## src/rtl/addsub_rr_scheduler.sv

```systemverilog
// -----------------------------------------------------------------------------
// addsub_rr_scheduler
//
// Shares one external add/sub unit among NUM_REQ requesters. One operation is
// in flight at a time: a round-robin grant in IDLE latches the winner's
// operands onto alu_in*, the unit's fixed latency is timed with a down-counter,
// and the captured result is returned with the requester index on a
// valid/ready response port.
//
// Parameters
//   NUM_REQ  number of requesters (2..16)
//   WIDTH    operand width
//   LAT      shared unit latency in cycles (0 = combinational, up to 15)
//
// Ports
//   clk, rst                  clock, synchronous active-high reset
//   req_valid/req_ready       per-requester handshake (ready is one-hot or 0)
//   req_in1/req_in2/req_sub   packed per-requester operands and op select
//   alu_in1/alu_in2/alu_sub   operands driven to the shared unit
//   alu_out                   shared unit result (WIDTH+1 bits)
//   rsp_valid/rsp_ready       response handshake
//   rsp_id/rsp_data           owning requester and captured result
//   op_count                  completed-response counter (ADDSUB_SCHED_STATS_EN)
//
// Optional feature macro: ADDSUB_SCHED_STATS_EN adds the saturating 16-bit
// op_count output.
//
// State table
//   IDLE | waiting for a request; grants one requester round-robin
//   EXEC | operands held on alu_in*, counting down the unit latency
//   RESP | result presented on rsp_*, waiting for rsp_ready
// -----------------------------------------------------------------------------
module addsub_rr_scheduler #(
    parameter int NUM_REQ = 4,
    parameter int WIDTH   = 8,
    parameter int LAT     = 1
) (
    input  logic                       clk,
    input  logic                       rst,
    input  logic [NUM_REQ-1:0]         req_valid,
    output logic [NUM_REQ-1:0]         req_ready,
    input  logic [NUM_REQ*WIDTH-1:0]   req_in1,
    input  logic [NUM_REQ*WIDTH-1:0]   req_in2,
    input  logic [NUM_REQ-1:0]         req_sub,
    output logic [WIDTH-1:0]           alu_in1,
    output logic [WIDTH-1:0]           alu_in2,
    output logic                       alu_sub,
    input  logic [WIDTH:0]             alu_out,
    output logic                       rsp_valid,
    input  logic                       rsp_ready,
    output logic [$clog2(NUM_REQ)-1:0] rsp_id,
`ifdef ADDSUB_SCHED_STATS_EN
    output logic [15:0]                op_count,
`endif
    output logic [WIDTH:0]             rsp_data
);

    localparam int IW = $clog2(NUM_REQ);

    typedef enum logic [1:0] {
        S_IDLE = 2'd0,
        S_EXEC = 2'd1,
        S_RESP = 2'd2
    } state_t;

    state_t           state_q, state_d;
    logic [IW-1:0]    rr_ptr_q, rr_ptr_d;
    logic [3:0]       count_q, count_d;
    logic [IW-1:0]    id_q, id_d;
    logic [WIDTH-1:0] alu_in1_q, alu_in1_d;
    logic [WIDTH-1:0] alu_in2_q, alu_in2_d;
    logic             alu_sub_q, alu_sub_d;
    logic             rsp_valid_q, rsp_valid_d;
    logic [IW-1:0]    rsp_id_q, rsp_id_d;
    logic [WIDTH:0]   rsp_data_q, rsp_data_d;

    // Round-robin search: first valid requester at or above rr_ptr, wrapping.
    logic [IW-1:0] grant;
    logic          grant_vld;
    logic [IW:0]   scan;

    always_comb begin
        grant     = '0;
        grant_vld = 1'b0;
        scan      = '0;
        for (int k = 0; k < NUM_REQ; k++) begin
            scan = {1'b0, rr_ptr_q} + (IW+1)'(k);
            if (scan >= (IW+1)'(NUM_REQ)) begin
                scan = scan - (IW+1)'(NUM_REQ);
            end
            if (!grant_vld && req_valid[scan[IW-1:0]]) begin
                grant     = scan[IW-1:0];
                grant_vld = 1'b1;
            end
        end
    end

    logic resp_done;
    assign resp_done = (state_q == S_RESP) && rsp_ready;

    always_comb begin
        state_d     = state_q;
        rr_ptr_d    = rr_ptr_q;
        count_d     = count_q;
        id_d        = id_q;
        alu_in1_d   = alu_in1_q;
        alu_in2_d   = alu_in2_q;
        alu_sub_d   = alu_sub_q;
        rsp_valid_d = rsp_valid_q;
        rsp_id_d    = rsp_id_q;
        rsp_data_d  = rsp_data_q;
        req_ready   = '0;

        case (state_q)
            S_IDLE: begin
                if (grant_vld) begin
                    // Gated by rst so no requester sees an accept that the
                    // reset is about to throw away.
                    req_ready[grant] = !rst;
                    alu_in1_d = req_in1[grant*WIDTH +: WIDTH];
                    alu_in2_d = req_in2[grant*WIDTH +: WIDTH];
                    alu_sub_d = req_sub[grant];
                    id_d      = grant;
                    rr_ptr_d  = (grant == IW'(NUM_REQ-1)) ? '0 : grant + 1'b1;
                    count_d   = 4'(LAT);
                    state_d   = S_EXEC;
                end
            end
            S_EXEC: begin
                if (count_q != 4'd0) begin
                    count_d = count_q - 4'd1;
                end else begin
                    rsp_data_d  = alu_out;
                    rsp_id_d    = id_q;
                    rsp_valid_d = 1'b1;
                    state_d     = S_RESP;
                end
            end
            S_RESP: begin
                if (rsp_ready) begin
                    rsp_valid_d = 1'b0;
                    state_d     = S_IDLE;
                end
            end
            default: begin
                state_d = S_IDLE;
            end
        endcase
    end

    always_ff @(posedge clk) begin
        if (rst) begin
            state_q     <= S_IDLE;
            rr_ptr_q    <= '0;
            count_q     <= '0;
            id_q        <= '0;
            alu_in1_q   <= '0;
            alu_in2_q   <= '0;
            alu_sub_q   <= 1'b0;
            rsp_valid_q <= 1'b0;
            rsp_id_q    <= '0;
            rsp_data_q  <= '0;
        end else begin
            state_q     <= state_d;
            rr_ptr_q    <= rr_ptr_d;
            count_q     <= count_d;
            id_q        <= id_d;
            alu_in1_q   <= alu_in1_d;
            alu_in2_q   <= alu_in2_d;
            alu_sub_q   <= alu_sub_d;
            rsp_valid_q <= rsp_valid_d;
            rsp_id_q    <= rsp_id_d;
            rsp_data_q  <= rsp_data_d;
        end
    end

    assign alu_in1   = alu_in1_q;
    assign alu_in2   = alu_in2_q;
    assign alu_sub   = alu_sub_q;
    assign rsp_valid = rsp_valid_q;
    assign rsp_id    = rsp_id_q;
    assign rsp_data  = rsp_data_q;

`ifdef ADDSUB_SCHED_STATS_EN
    logic [15:0] op_count_q, op_count_d;

    always_comb begin
        op_count_d = op_count_q;
        if (resp_done && (op_count_q != 16'hFFFF)) begin
            op_count_d = op_count_q + 16'd1;
        end
    end

    always_ff @(posedge clk) begin
        if (rst) begin
            op_count_q <= '0;
        end else begin
            op_count_q <= op_count_d;
        end
    end

    assign op_count = op_count_q;
`else
    logic unused_resp_done;
    assign unused_resp_done = resp_done;
`endif

endmodule

```

## config.mk

```make
export PLATFORM = asap7
export DESIGN_NAME = addsub_rr_scheduler
export DESIGN_NICKNAME = d
export VERILOG_FILES = /design/src/rtl/addsub_rr_scheduler.sv
export SDC_FILE = /design/constraint.sdc
export NUM_CORES = 1
export LEC_CHECK = 0
export ABC_AREA = 1
export BUFFER_PORTS_ARGS = -buffer_cell BUFx4_ASAP7_75t_R
export CORE_ASPECT_RATIO = 1.75
export CORE_MARGIN = 1
export CORE_UTILIZATION = 35
export CORNER = BC
export DETAILED_ROUTE_END_ITERATION = 12
export PLACE_DENSITY_LB_ADDON = 0.08
export REMOVE_ABC_BUFFERS = 1
export SLEW_MARGIN = 10
export SYNTH_ARGS = -nofsm -noshare
export SYNTH_HDL_FRONTEND = slang
export SYNTH_SLANG_ARGS = --single-unit
```

## constraint.sdc

```tcl
# times in ps, capacitances in fF
create_clock -name clk -period 330 [get_ports clk]
set_input_delay 16.5 -clock clk [delete_from_list [all_inputs] [get_ports clk]]
set_output_delay 16.5 -clock clk [all_outputs]
set_load 5 [all_outputs]
```

Word-level counts from Yosys, hierarchy flattened
Cells that the tools add are included.
{"block": "op_classes", "n_addsub": 9, "magnitude_cmp": 10, "n_eq_ne": 7, "n_shift": 2, "muxes": 37, "n_bitwise": 2, "n_reduce_logical": 17}
{"op": "$shiftx 32x6->8", "count": 2}
{"op": "$mux 2", "count": 12}
{"op": "$mux 4", "count": 4}
{"op": "$lt 2x3->1 const B", "count": 5}
{"op": "$mux 1", "count": 12}
{"op": "$bmux 1 s2", "count": 5}
{"op": "$ge 3x3->1 const B", "count": 3}
{"op": "$reduce_and 3->1", "count": 3}
{"op": "$ne 2x2->1 const B", "count": 4}
{"op": "$pmux 4 s2", "count": 1}
{"op": "$sub 2x1->2 const B", "count": 4}
{"op": "$add 2x2->3 const B", "count": 2}
{"op": "$pmux 2 s3", "count": 1}
{"op": "$and 4x4->4", "count": 1}
{"op": "$eq 2x2->1 const B", "count": 2}
{"op": "$logic_and 1x1->1", "count": 4}
{"op": "$logic_not 1->1", "count": 4}
{"op": "$reduce_and 2->1", "count": 2}
{"op": "$reduce_bool 2->1", "count": 2}
{"op": "$reduce_bool 4->1", "count": 1}
{"op": "$sub 4x1->4 const B", "count": 1}
{"op": "$add 2x1->3 const B", "count": 1}
{"op": "$ge 2x3->1 const B", "count": 1}
{"op": "$add 2x1->2 const B", "count": 1}
{"op": "6 further kinds", "count": 6}
{"block": "totals", "regBits": 39, "inputBits": 84, "output_inout_bits": 33, "word_cells": 94}

Logic depth before layout (Yosys ltp)
Gate-level depths: netlist of run 1.
{"block": "depth", "depth_word": 21, "mapped_depth": 14, "mapped_depth_nobuf": 13}

Least setup slack after synthesis of run 1
No wires, ideal clock.
{"block": "synth_path", "path_kind": "register to output", "startpoint": "register rr_ptr_q[0]", "endpoint": "output port req_ready[0]", "arrival_ps": 247.2, "required_time_ps": 313.5, "setup_slack_ps": 66.3, "path_stages_with_launch": 11, "n_path_buf": 2, "path_cell_list": "DFFHQNx1 > BUFx6f > XOR2x1 > OAI21x1 > NAND2x2 > INVx3 > NAND2x1 > NOR2x1 > AOI21x1 > BUFx6f > AND3x1"}
{"block": "synth_via", "elab_chain_len": 21, "elab_cells_between_ends": 45, "cone_classes": "7 x add/sub; 6 x order compare; 24 x mux; 1 x bitwise; 7 x reduce/logical"}
{"element": "start, declared", "line": "67", "rtl": "logic [IW-1:0] rr_ptr_q, rr_ptr_d;"}
{"element": "start signal, assigned", "line": "165", "rtl": "rr_ptr_q <= rr_ptr_d;"}
{"element": "parallel branches: the longest is 19 deep, another holds $add 2x1->3"}
{"element": "$mux 4 *", "line": "116", "rtl": "if (grant_vld) begin"}
{"element": "$mux 4 *", "line": "114", "rtl": "case (state_q)"}
{"element": "end, declared", "line": "41", "rtl": "output logic [NUM_REQ-1:0] req_ready,"}
Mark *: on every way between the ends. The select of a mux whose other input is x is not followed.

Worst setup path after layout of run 1
{"block": "layout_path", "startpoint": "register rr_ptr_q[0]", "endpoint": "output port req_ready[3]"}
Same word-level chain as after synthesis.

==> results of run 1 <==
[cell usage after synthesis, drive strengths merged]
cell type and number:
AND2 9, AND3 22, AO21 7, AO22 2, AO32 1, AOI21 12, BUF 23, DFFHQN 39
INV 53, NAND2 96, NAND3 21, NOR2 14, NOR3 1, OA21 23, OAI21 57, XNOR2 1
XOR2 2
[through the flow]
stage	area [um^2]	setup WS, ps	power [W]
CTS	60.64	2.035	0.001820
detailed placement	57.85	34.36	0.001592
global route	61.10	-0.5473	0.001914
finish	61.10	9.344	0.001840
floorplan	41.90	-67.52	0.001344
global placement	57.85	34.66	0.001591
[timing repair]
| item | 4_1_cts | 5_1_grt |
|---|---|---|
| setup endpoints to repair | 4 | 3 |
| setup buffers | 3 | 4 |
| gates cloned | 0 | 0 |
| hold buffers | 12 | 0 |
| gates resized for setup | 1 | 3 |
| endpoints found under the hold margin | 13 | 0 |
| pin swaps | 1 | 1 |
[layout make-up]
| cell class | instances | area (um^2) |
|---|---|---|
| multi-input combinational | 268 | 28.15 |
| clock buffer | 8 | 1.618 |
| fill | 708 | 61.72 |
| inverter | 53 | 2.377 |
| tap | 108 | 3.149 |
| timing repair buffer | 146 | 14.43 |
| sequential | 39 | 11.37 |
[worst max path at each step]
stage	slack (ps)	from	end
floorplan	-68	rr_ptr_q[0]	rr_ptr_q[1]
global placement	35	rr_ptr_q[1]	rr_ptr_q[1]
detailed placement	34	rr_ptr_q[1]	rr_ptr_q[1]
CTS	2	rr_ptr_q[0]	req_ready[0]
global route	-0.5	rr_ptr_q[0]	req_ready[3]
finish	9	rr_ptr_q[0]	req_ready[3]
[flip-flops by register name, summed over array words and instances (netlist names)]
signal / flops
rsp_id: 2
rsp_data: 9
state_q: 2
alu_in2: 8
rr_ptr_q: 2
count_q: 4
rsp_valid: 1
id_q: 2
alu_sub: 1
alu_in1: 8
[worst reg2reg max path, delay by kind of cell (launching register included)]
kind / cells / stage delay (ps)
AO/OA/AOI/OAI: 1 / 15
XOR/XNOR: 1 / 37
buffers and inverters: 3 / 64
flip-flops: 1 / 42
AND/OR/NAND/NOR: 6 / 135
[layer usage]
| layer | track usage, % | vias up | share of wire (%) |
|---|---|---|---|
| M7 | 0 | - | 0 |
| M5 | 3.928 | 2 | 8.3 |
| M1 | - | 1481 | - |
| M3 | 16.23 | 160 | 51 |
| M6 | 0 | 0 | 0 |
| M4 | 2.668 | 79 | 6.7 |
| M2 | 13.45 | 1829 | 34 |
[kinds of logic after synthesis]
family / after synthesis
XOR/XNOR: 3
flip-flops: 39
AO/OA/AOI/OAI: 102
buffers and inverters: 76
AND/OR/NAND/NOR: 163
[power by group through the flow]
stage          Sequential, W  Clock [W]  Combinational (W)
3_5_place_dp        0.000332          0            0.00126
5_1_grt             0.000327   0.000213            0.00137
4_1_cts             0.000324   0.000209            0.00129
3_3_place_gp        0.000331          0            0.00126
6_report            0.000323   0.000205            0.00131
2_1_floorplan       0.000337          0            0.00101
==> impl.org, run 1 <==
** Timing
- Max-slew violation total from the final report :: 0
- At the pin with the least slew margin, the transition time is 89.40 ps.
- The final number of hold-violating endpoints is 0.
- Setup skew after layout :: 1.955 ps
- Maximum clock rate :: 3.119 GHz
- Post-route worst hold slack :: 2.746 ps
- Adding up every negative setup slack in the final design gives 0 ps.
- Setup violations remaining at the end of the flow were counted as 0.
- For the finished layout, the period the worst path requires is 320.7 ps.
- Measured against its own limit, the worst slew margin works out to 72.06%.
- Of the available clock period, the critical path in the final layout requires 97.17%.

** Pwr
- Internal power summed over all cells :: 0.0009627 W
- Share of total power in combinational logic :: 71.3%
- Summed over all cells, the static leakage comes to 39.62 nW.
- Of the total power, the share spent switching nets is 47.69%.
- Worst-case vdd ir drop :: 6274 uV
- The share of total power dissipated in the clock network is 11.2%.
- Power spread over the standard cell area amounts to 30120 mW/mm^2.
- Sequential Power Share :: 17.6%
- Sw Pwr :: 0.0008777 W

** Drt
- 1st-pass router iterations :: 3
- Count of antenna-violating nets left after detailed routing :: 0
- After detailed routing, the number of remaining DRC violations is 0.
- M4 WL post-DR :: 70 um
- Wire length on M2 :: 355 um
- The routed layout has 3551 vias.
- Post-detailed-route wirelength per cell :: 1.675 um
- After detailed routing, the number of vias per cell comes to 5.709.
- Routed Wire Length :: 1042 um
- The detailed router finished its first iteration with 65 violations.
- Wire segments on M3 add up to 529 um in the final route.

** Setup path
- Reg2Reg Capture Point :: rr_ptr_q[1]
- Critical path required time :: 314 ps
- Cell with the most instances on the worst path :: NAND2x1_ASAP7_75t_R
- Maximum fanout count along the critical path :: 13
- Critical path arrival :: 304 ps
- Reg-to-reg critical path startpoint :: rr_ptr_q[0]
- Worst r2r path cells :: 11
- Among all stages on the critical path, the largest delay is contributed by DFFHQNx1_ASAP7_75t_R.
- Number of cells on the critical path :: 10
- CP max stage delay :: 42 ps
- Kind of critical path :: flop to output pin
- Worst Path Buf+Inv :: 3
- Startpoint type of the worst setup path :: flop
- Crit path capture type :: output pin
- Series of cell instances along the critical path :: BUFx5, NAND2x1, NAND2x1, NAND2x1, BUFx3, NAND3x1, NAND2x2, AND3x1, AND2x2, BUFx4
- Category of cells accounting for the largest share of critical-path delay :: simple AND/OR/NAND/NOR gates
- Flop2flop setup slack :: 30 ps

** GRT
- Global routing used 7.470% of the available tracks across all layers.
- Grt total ovfl :: 0
- The first global-routing pass estimated 1703 um of wire.
- Maximum number of pins on one net before global-route repair :: 22
- Via count of the first global-routing pass :: 3847

** Yosys
- Synthesis inferred 39 register bits.
- By area the synthesized netlist is led by DFFHQNx1_ASAP7_75t_R (26%), NAND2x1_ASAP7_75t_R (18%), OAI21x1_ASAP7_75t_R (15%).
- Sequential fraction of the synthesis area :: 25.71%
- The top cell type by area accounts for 25.71% of the synthesized area.
- Of the total synthesized cell area, the portion taken by full adders, half adders and majority gates is 0%.
- Summing the areas of all compound-gate instances in the mapped netlist gives 25.74% of the synthesized area.
- For this run, the number of Yosys warnings is 1.
- Total standard cell area after synthesis :: 44.24 um^2
- Average instance area after synthesis :: 0.1155 um^2
- The synthesized netlist devotes 36.78% of its cell area to simple gates.
- Netlist cell types :: 24
- Number of standard cells after synthesis :: 383
- Parity-gate share of the synthesized area counting xor and xnor cells :: 1.121%
- Most area-hungry cell type in the Yosys netlist :: DFFHQNx1_ASAP7_75t_R
- After synthesis, the largest family of logic cells by area is simple AND/OR/NAND/NOR gates.

** Final layout
- P&R area growth vs syn :: 38.13%
- Most common cell after layout, fill and taps aside :: BUFx4_ASAP7_75t_R
- The net count of the finished layout is 597.
- In the layout the commonest cells are BUFx4_ASAP7_75t_R (121), NAND2x1_ASAP7_75t_R (91), OAI21x1_ASAP7_75t_R (57).
- Antenna diodes :: 0
- Share of cells above drive strength 1 :: 38.52%
- Non-filler instance count after layout :: 622
- Post-Route Utilization :: 49.75%

** Floorplanning
- 117 I/O pins were placed.
- Area of the die :: 177.1 um^2
- The floorplan step defined a core boundary enclosing 122.8 um^2.
- Chip width :: 10.50 um
- For this configuration, the core starts out at a cell density of 36.02%.
- Die span in y :: 16.87 um
- Number of core rows :: 54

** Placement
- In this run the tool buffered the top-level ports with 116 buffer cells.
- Detailed placement ended at an HPWL of 831.2 um.
- Total instance count after detailed placement :: 595
- Final weighted congestion of routability-driven global placement :: 0.5323

** Status
- The run finished with clean final reports.

** CTS
- After clock tree synthesis, the clock-pin slew on the worst setup and hold paths is 20 ps.
- Buffer type at the clock tree root :: BUFx4_ASAP7_75t_R
- Worst skew pair latency :: 43 ps
- CTS tree :: done
- The clock net in this run drives a total of 39 sinks.
- The clock tree synthesis step divided the H-tree into 2 levels.
- TritonCTS created 5 clock buffers.
- The longest clock path from root to sink contains 2 buffers.

** Hold path
- The tightest min-delay check is of the input port to flop type.
- The worst hold path begins at alu_out[4].
- The worst hold path terminates at rsp_data[4].
- The worst hold path passes through 3 cells.

** Flow run
- Max-cap violations in this run came to 0.
No activity file was read; power rests on OpenSTA's default activity.
==> inputs of run 2 (changes only) <==
==> constraint.sdc (replaced) <==
# times in ps, capacitances in fF
create_clock -name clk -period 410 [get_ports clk]
set_input_delay 20.5 -clock clk [delete_from_list [all_inputs] [get_ports clk]]
set_output_delay 20.5 -clock clk [all_outputs]
set_load 5 [all_outputs]
==> impl.org, run 2 (synthesis results as in run 1) <==
** Status
- The run finished with clean final reports.

** Final layout
- Area of the multi-input gates :: 28.15 um^2
- In the layout the commonest cells are BUFx4_ASAP7_75t_R (121), NAND2x1_ASAP7_75t_R (91), OAI21x1_ASAP7_75t_R (57).
- Flip-flop count of the largest register after layout :: 9
- Final-layout fill cell count :: 694
- Post-Route Utilization :: 48.92%
- Most common cell after layout, fill and taps aside :: BUFx4_ASAP7_75t_R
- Compared with the post-synthesis result, the final layout area differs by 35.83%.
- Nets :: 587
- After the flow finishes, the layout carries non-filler instances totaling 612.
- In the final layout, flip-flops and latches occupy 11.37 um^2.
- Antenna diodes :: 0
- Cells with a size suffix above 1 make up 37.30% of the layout.

** Placement
- Worst slack, placed :: 65.47 ps
- Total instance count after detailed placement :: 592
- Sum of net half-perimeters after detailed placement :: 839.5 um
- Final weighted congestion of routability-driven global placement :: 0.5433
- During placement, the flow inserted port buffers numbering 116.

** Setup path
- Of all nets on the critical path, the largest fanout is 12.
- Crit path capture type :: output pin
- Kind of critical path :: flop to output pin
- Reg-to-reg critical path startpoint :: rr_ptr_q[0]
- Worst r2r path cells :: 11
- Critical path arrival :: 371 ps
- The setup check on the worst reg-to-reg path leaves a slack of 65 ps.
- CP Capture Point :: req_ready[1]
- STA puts the critical path data required time at 390 ps.
- In this run the critical register-to-register path is captured at rr_ptr_q[1].
- The most critical setup path has its startpoint at rr_ptr_q[0].
- The worst setup path is launched from a flop.

** CTS
- After clock tree synthesis, the flow added hold-fix buffers numbering 12.
- Gates resized during post-CTS repair numbered 0.
- CTS built an H-tree with a depth of 2.
- Worst skew pair latency :: 43 ps
- Clock tree synthesis inserted a total of 5 buffers.
- Buffers from clock root to sink, at most :: 2
- Clock-pin slew was measured on the worst setup and hold paths at 20 ps.
- The tree built by TritonCTS fans out to 39 sinks.
- The tree is rooted in a BUFx4_ASAP7_75t_R.
- TritonCTS built the clock tree.
- Total setup buffers inserted after CTS :: 0

** Pwr
- Total design power :: 0.001430 W
- Dividing total power by cell area gives a power density of 23800 mW/mm^2.
- Worst-case vdd ir drop :: 5128 uV
- Leakage power figure :: 38.73 nW

** GRT
- For this run the aggregate overflow at the end of global routing stands at 0.
- Maximum number of pins on one net before global-route repair :: 22
- Global routing consumed, over all layers together, 7.514% of the routing resources.
- Via count of the first global-routing pass :: 3720
- Global-route wire length before repair :: 1698 um

** Drt
- Remaining routing DRC violations :: 0
- The detailed router placed 3408 vias in this run.
- The detailed router put a total of 331 um of wire on M2.
- Post-detailed-route wirelength per cell :: 1.711 um
- Dividing the detail-routed via count by the number of cells gives 5.569.
- Number of DRC markers after the initial detailed-route iteration :: 54
- Count of antenna-violating nets left after detailed routing :: 0
- Routed Wire Length :: 1047 um
- Top routing layer in use :: M5
- Summed over all nets, wire length on M4 after detailed routing comes to 80 um.
- Wire segments on M3 add up to 550 um in the final route.
- For this run, the detailed router's first-pass iteration total came to 3.

** Timing
- Transition time of the tightest slew-check pin :: 88.75 ps
- Fin Setup TNS :: 0 ps
- On the final layout, the worst clock skew is 2.047 ps.
- Derived from the worst setup path, the maximum achievable clock frequency is 2.552 GHz.
- Slew Limit Headroom :: 72.27%
- After layout, the worst setup slack is 18.10 ps.
- Setup violations remaining at the end of the flow were counted as 0.
- In the finished design, the share of the clock period the worst path needs comes to 95.59%.
- The number of slew-limit violations in the final report came to 0.
- Subtracting the final worst setup slack from the clock period gives 391.9 ps.
- RSZ-0062 raised after global routing :: false
- The final number of hold-violating endpoints is 0.

** Floorplanning
- Number of core rows :: 54
- For this configuration, the core starts out at a cell density of 36.02%.
- Chip width :: 10.50 um
- Standard cell core area :: 122.8 um^2
- Die span in y :: 16.87 um
- Number of top-level pins :: 117
- The die covers 177.1 um^2.

** Hold path
- Hold WC Path Type :: input port to flop

** Flow run
- The tool flagged a number of max-cap violations equal to 0.
[run 2: cell types whose count changed in the layout (fill, tap and decap cells not counted)]
cell	delta
BUFx6f_ASAP7_75t_R	-2
BUFx5_ASAP7_75t_R	-1
BUFx3_ASAP7_75t_R	-7
[run 2: through the flow]
stage	cell area, um^2	hold WS (ps)
after global placement	57.59	37.07
after global routing	60.08	0.4900
after floorplan	41.90	15.23
after CTS	60.08	0.1734
final	60.08	0.8434
after detailed placement	57.59	37.09
[run 2: routing by layer]
layer / vias up / track usage, %
M2: 1708 / 13.00
M7: - / 0
M5: 0 / 3.533
M4: 70 / 3.078
M3: 169 / 16.78
M1: 1461 / -
M6: 0 / 0
[run 2: power breakdown]
| group | total, W | internal, W | switching (W) |
|---|---|---|---|
| Clock | 0.000166 | 0.000110 | 0.0000561 |
| Sequential | 0.000265 | 0.000239 | 0.0000264 |
| Combinational | 0.000998 | 0.000383 | 0.000615 |
[run 2: area by class of cell]
type	count	area share [%]
multi-input combinational	268	46.86
timing repair buffer	136	22.32
sequential	39	18.93
tap	108	5.241
inverter	53	3.955
clock buffer	8	2.694
[run 2: worst max-delay path: stages, from the launching register on]
cell and delay (ps):
DFFHQNx1_ASAP7_75t_R 76, INVx2_ASAP7_75t_R 32, NAND2x1_ASAP7_75t_R 17, NAND2x1_ASAP7_75t_R 12
NAND2x1_ASAP7_75t_R 18, NAND2x2_ASAP7_75t_R 16, INVx3_ASAP7_75t_R 7, NAND2x1_ASAP7_75t_R 11
NAND2x2_ASAP7_75t_R 31, BUFx3_ASAP7_75t_R 35, AND3x1_ASAP7_75t_R 29, AND2x2_ASAP7_75t_R 16
BUFx4_ASAP7_75t_R 21
[run 2: worst min path at each step]
stage,from,end,slack [ps],cells past startpoint
CTS,rst,count_q[0],0.2,3
detailed placement,rst,rsp_valid,37,2
floorplan,rst,count_q[0],15,1
global placement,rst,rsp_valid,37,2
finish,rst,count_q[0],0.8,3
global route,rst,count_q[0],0.5,3
==> inputs of run 3 (changes only) <==
--- a/config.mk
+++ b/config.mk
@@ -12,7 +12,7 @@
 export CORE_UTILIZATION = 35
 export CORNER = BC
 export DETAILED_ROUTE_END_ITERATION = 12
-export PLACE_DENSITY_LB_ADDON = 0.08
+export PLACE_DENSITY_LB_ADDON = 0.1
 export REMOVE_ABC_BUFFERS = 1
 export SLEW_MARGIN = 10
 export SYNTH_ARGS = -nofsm -noshare
==> impl.org, run 3 (synthesis results as in run 1) <==
** CTS
- H-tree levels :: 2
- Worst skew pair latency :: 43 ps
- Counting the buffers created by CTS gives 5.
- Total number of clock tree sinks :: 39
- Buffer type at the clock tree root :: BUFx4_ASAP7_75t_R
- Clock-pin slew was measured on the worst setup and hold paths at 20 ps.
- Buffers from clock root to sink, at most :: 2
- CTS tree :: done

** Pwr
- In this run the static leakage power is 38.73 nW.
- The analysis attributes to net switching a power of 0.0006970 W.
- Net switching is 48.60% of the power.
- Cell area power density :: 23870 mW/mm^2
- Clock power frac :: 11.6%
- IR analysis of the VDD net gives a maximum drop of 5181 uV.
- Of the total power, combinational logic draws 70.2%.
- Sequential Power Share :: 18.3%
- Internal power summed over all cells :: 0.0007371 W

** Floorplanning
- Die span in y :: 16.87 um
- For this design the top-level I/O count stands at 117.
- Area of the die :: 177.1 um^2
- For this configuration, the core starts out at a cell density of 36.02%.
- Number of core rows :: 54
- In this run the standard cell core region covers 122.8 um^2.
- Chip width :: 10.50 um

** Drt
- In the routed layout, each cell is associated on average with a via count of 5.727.
- Dividing the detail-routed wire length by the instance count gives 1.736 um.
- The first detailed-routing pass took 3 iterations.
- The detail route stage leaves a number of antenna-violating nets equal to 0.
- Detailed routing inserted a total of 3499 vias.
- After detailed routing, the number of remaining DRC violations is 0.
- Number of DRC markers after the initial detailed-route iteration :: 57
- Routed Wire Length :: 1061 um

** Timing
- After layout, the worst path uses 91.25% of the clock period.
- Setup repair after global routing left no endpoint under its margin.
- Transition time of the tightest slew-check pin :: 99.05 ps
- Adding up every negative setup slack in the final design gives 0 ps.
- Measured against its own limit, the worst slew margin works out to 69.05%.
- Max-slew violation total from the final report :: 0
- The worst path needs 374.1 ps of the cycle, external delays included.
- Hold is met by 2.154 ps.
- Maximum clock rate :: 2.673 GHz
- Setup violations remaining at the end of the flow were counted as 0.
- Final count of hold timing violations :: 0
- Setup skew after layout :: 2.763 ps

** Final layout
- P&R area growth vs syn :: 35.79%
- The repair_antennas step left the layout with diodes totalling 0.
- In the layout the commonest cells are BUFx4_ASAP7_75t_R (121), NAND2x1_ASAP7_75t_R (91), OAI21x1_ASAP7_75t_R (57).
- Share of cells above drive strength 1 :: 37.18%
- Flip-flop count of the largest register after layout :: 9
- Most common cell after layout, fill and taps aside :: BUFx4_ASAP7_75t_R
- In the final design database the tool counted 586 nets.

** Setup path
- The critical path goes through BUFx3, NAND2x1, AOI21x1, NOR2x2, AND2x2, NAND2x2, BUFx3, NAND2x2, AND3x1, BUFx4.
- By startpoint and endpoint, the worst setup path is classified as flop to output pin.
- Maximum fanout count along the critical path :: 21
- Flop2flop setup slack :: 83 ps
- Critical path required time :: 390 ps
- Crit path capture type :: output pin
- The critical path runs through a total of 10 cells.
- At the worst endpoint, the arrival time is 354 ps.
- Together, buffers and inverters on the worst path number 3.
- Worst r2r path cells :: 10
- Cell at the slowest stage of the critical path :: DFFHQNx1_ASAP7_75t_R
- CP max stage delay :: 55 ps
- Reg-to-reg critical path startpoint :: rr_ptr_q[0]
- The worst register-to-register path ends at rr_ptr_q[1].
- Startpoint type of the worst setup path :: flop
- Category of cells accounting for the largest share of critical-path delay :: simple AND/OR/NAND/NOR gates

** Hold path
- In this run the most critical hold path is launched from rst.
- Depth of the worst hold-timing path :: 3
- The worst hold path terminates at count_q[0].
- Hold WC Path Type :: input port to flop

** Status
- The flow ran to the end, and the final reports show no timing, DRC or antenna violations.

** Placement
- After legalization and detailed placement, the total HPWL measured 852.3 um.
- The congestion estimate from routability-driven global placement came to 0.5183.
- Count of buffers inserted at the top-level ports :: 116

** GRT
- The via count of the first global-routing pass was 3708.
- Grt total ovfl :: 0
- The first global-routing pass estimated 1697 um of wire.
- Global routing used 7.566% of the available tracks.
- Entering global routing, the biggest net connects 22 pins.

** Flow run
- Max-cap violations in this run came to 0.
==> run 3: changes by cell type in the layout (fill, tap and decap cells not counted), sizes merged <==
cell / change
BUF: -1
==> run 3: power groups by stage <==
stage | clock network (W) | registers (W) | logic, W
6_report | 0.000166 | 0.000262 | 0.00101
5_1_grt | 0.000172 | 0.000264 | 0.00105
4_1_cts | 0.000168 | 0.000262 | 0.00102
3_5_place_dp | 0 | 0.000269 | 0.00101
3_3_place_gp | 0 | 0.000269 | 0.00101
2_1_floorplan | 0 | 0.000271 | 0.000810
==> run 3: worst max path at each step <==
stage	start	slack [ps]	endpoint
2_1_floorplan	rr_ptr_q[0]	12	rr_ptr_q[1]
3_3_place_gp	rr_ptr_q[0]	83	rr_ptr_q[1]
3_5_place_dp	rr_ptr_q[0]	78	rr_ptr_q[1]
4_1_cts	rr_ptr_q[0]	32	req_ready[0]
5_1_grt	rr_ptr_q[0]	24	req_ready[0]
6_report	rr_ptr_q[0]	36	req_ready[0]
==> run 3: per-stage QoR <==
step / setup WS, ps / instances / util [%] / total power, W / area (um^2)
after floorplan: 12.48 / 360 / - / 0.001082 / 41.90
final: 35.89 / 611 / 48.91 / 0.001434 / 60.07
after global placement: 83.24 / 592 / 46.94 / 0.001274 / 57.65
after detailed placement: 78.31 / 592 / 46.94 / 0.001281 / 57.65
after CTS: 32.30 / 611 / 48.91 / 0.001448 / 60.07
after global routing: 23.59 / 611 / 48.91 / 0.001490 / 60.07
==> run 3: metal layers <==
| metal | track usage, % | wire length [um] | vias to the layer above |
|---|---|---|---|
| M1 | - | - | 1458 |
| M2 | 12.71 | 329 | 1801 |
| M3 | 17.44 | 581 | 161 |
| M4 | 2.668 | 70 | 79 |
| M5 | 3.673 | 79 | 0 |
| M6 | 0 | 0 | 0 |
| M7 | 0 | 0 | - |
==> run 3: final cells by class <==
type,instances,area (um^2)
Sequential cell,39,11.37
Inverter,53,2.377
Timing Repair Buffer,135,13.40
Tap cell,108,3.149
Multi-Input combinational cell,268,28.15
Fill cell,707,62.75
Clock buffer,8,1.618
==> run 3: repair_timing <==
item                                   4_1_cts  5_1_grt
setup buffers                                0        0
hold buffers                                11        0
resized for setup                            0        0
endpoints found under the hold margin       12        0
==> run 3: worst reg2reg max path: cells and delay by family, from the launching register on <==
kind	cells	stage delay [ps]
AND/OR/NAND/NOR	5	122
buffers and inverters	2	72
flip-flops	1	55
XOR/XNOR	1	39
AO/OA/AOI/OAI	2	32
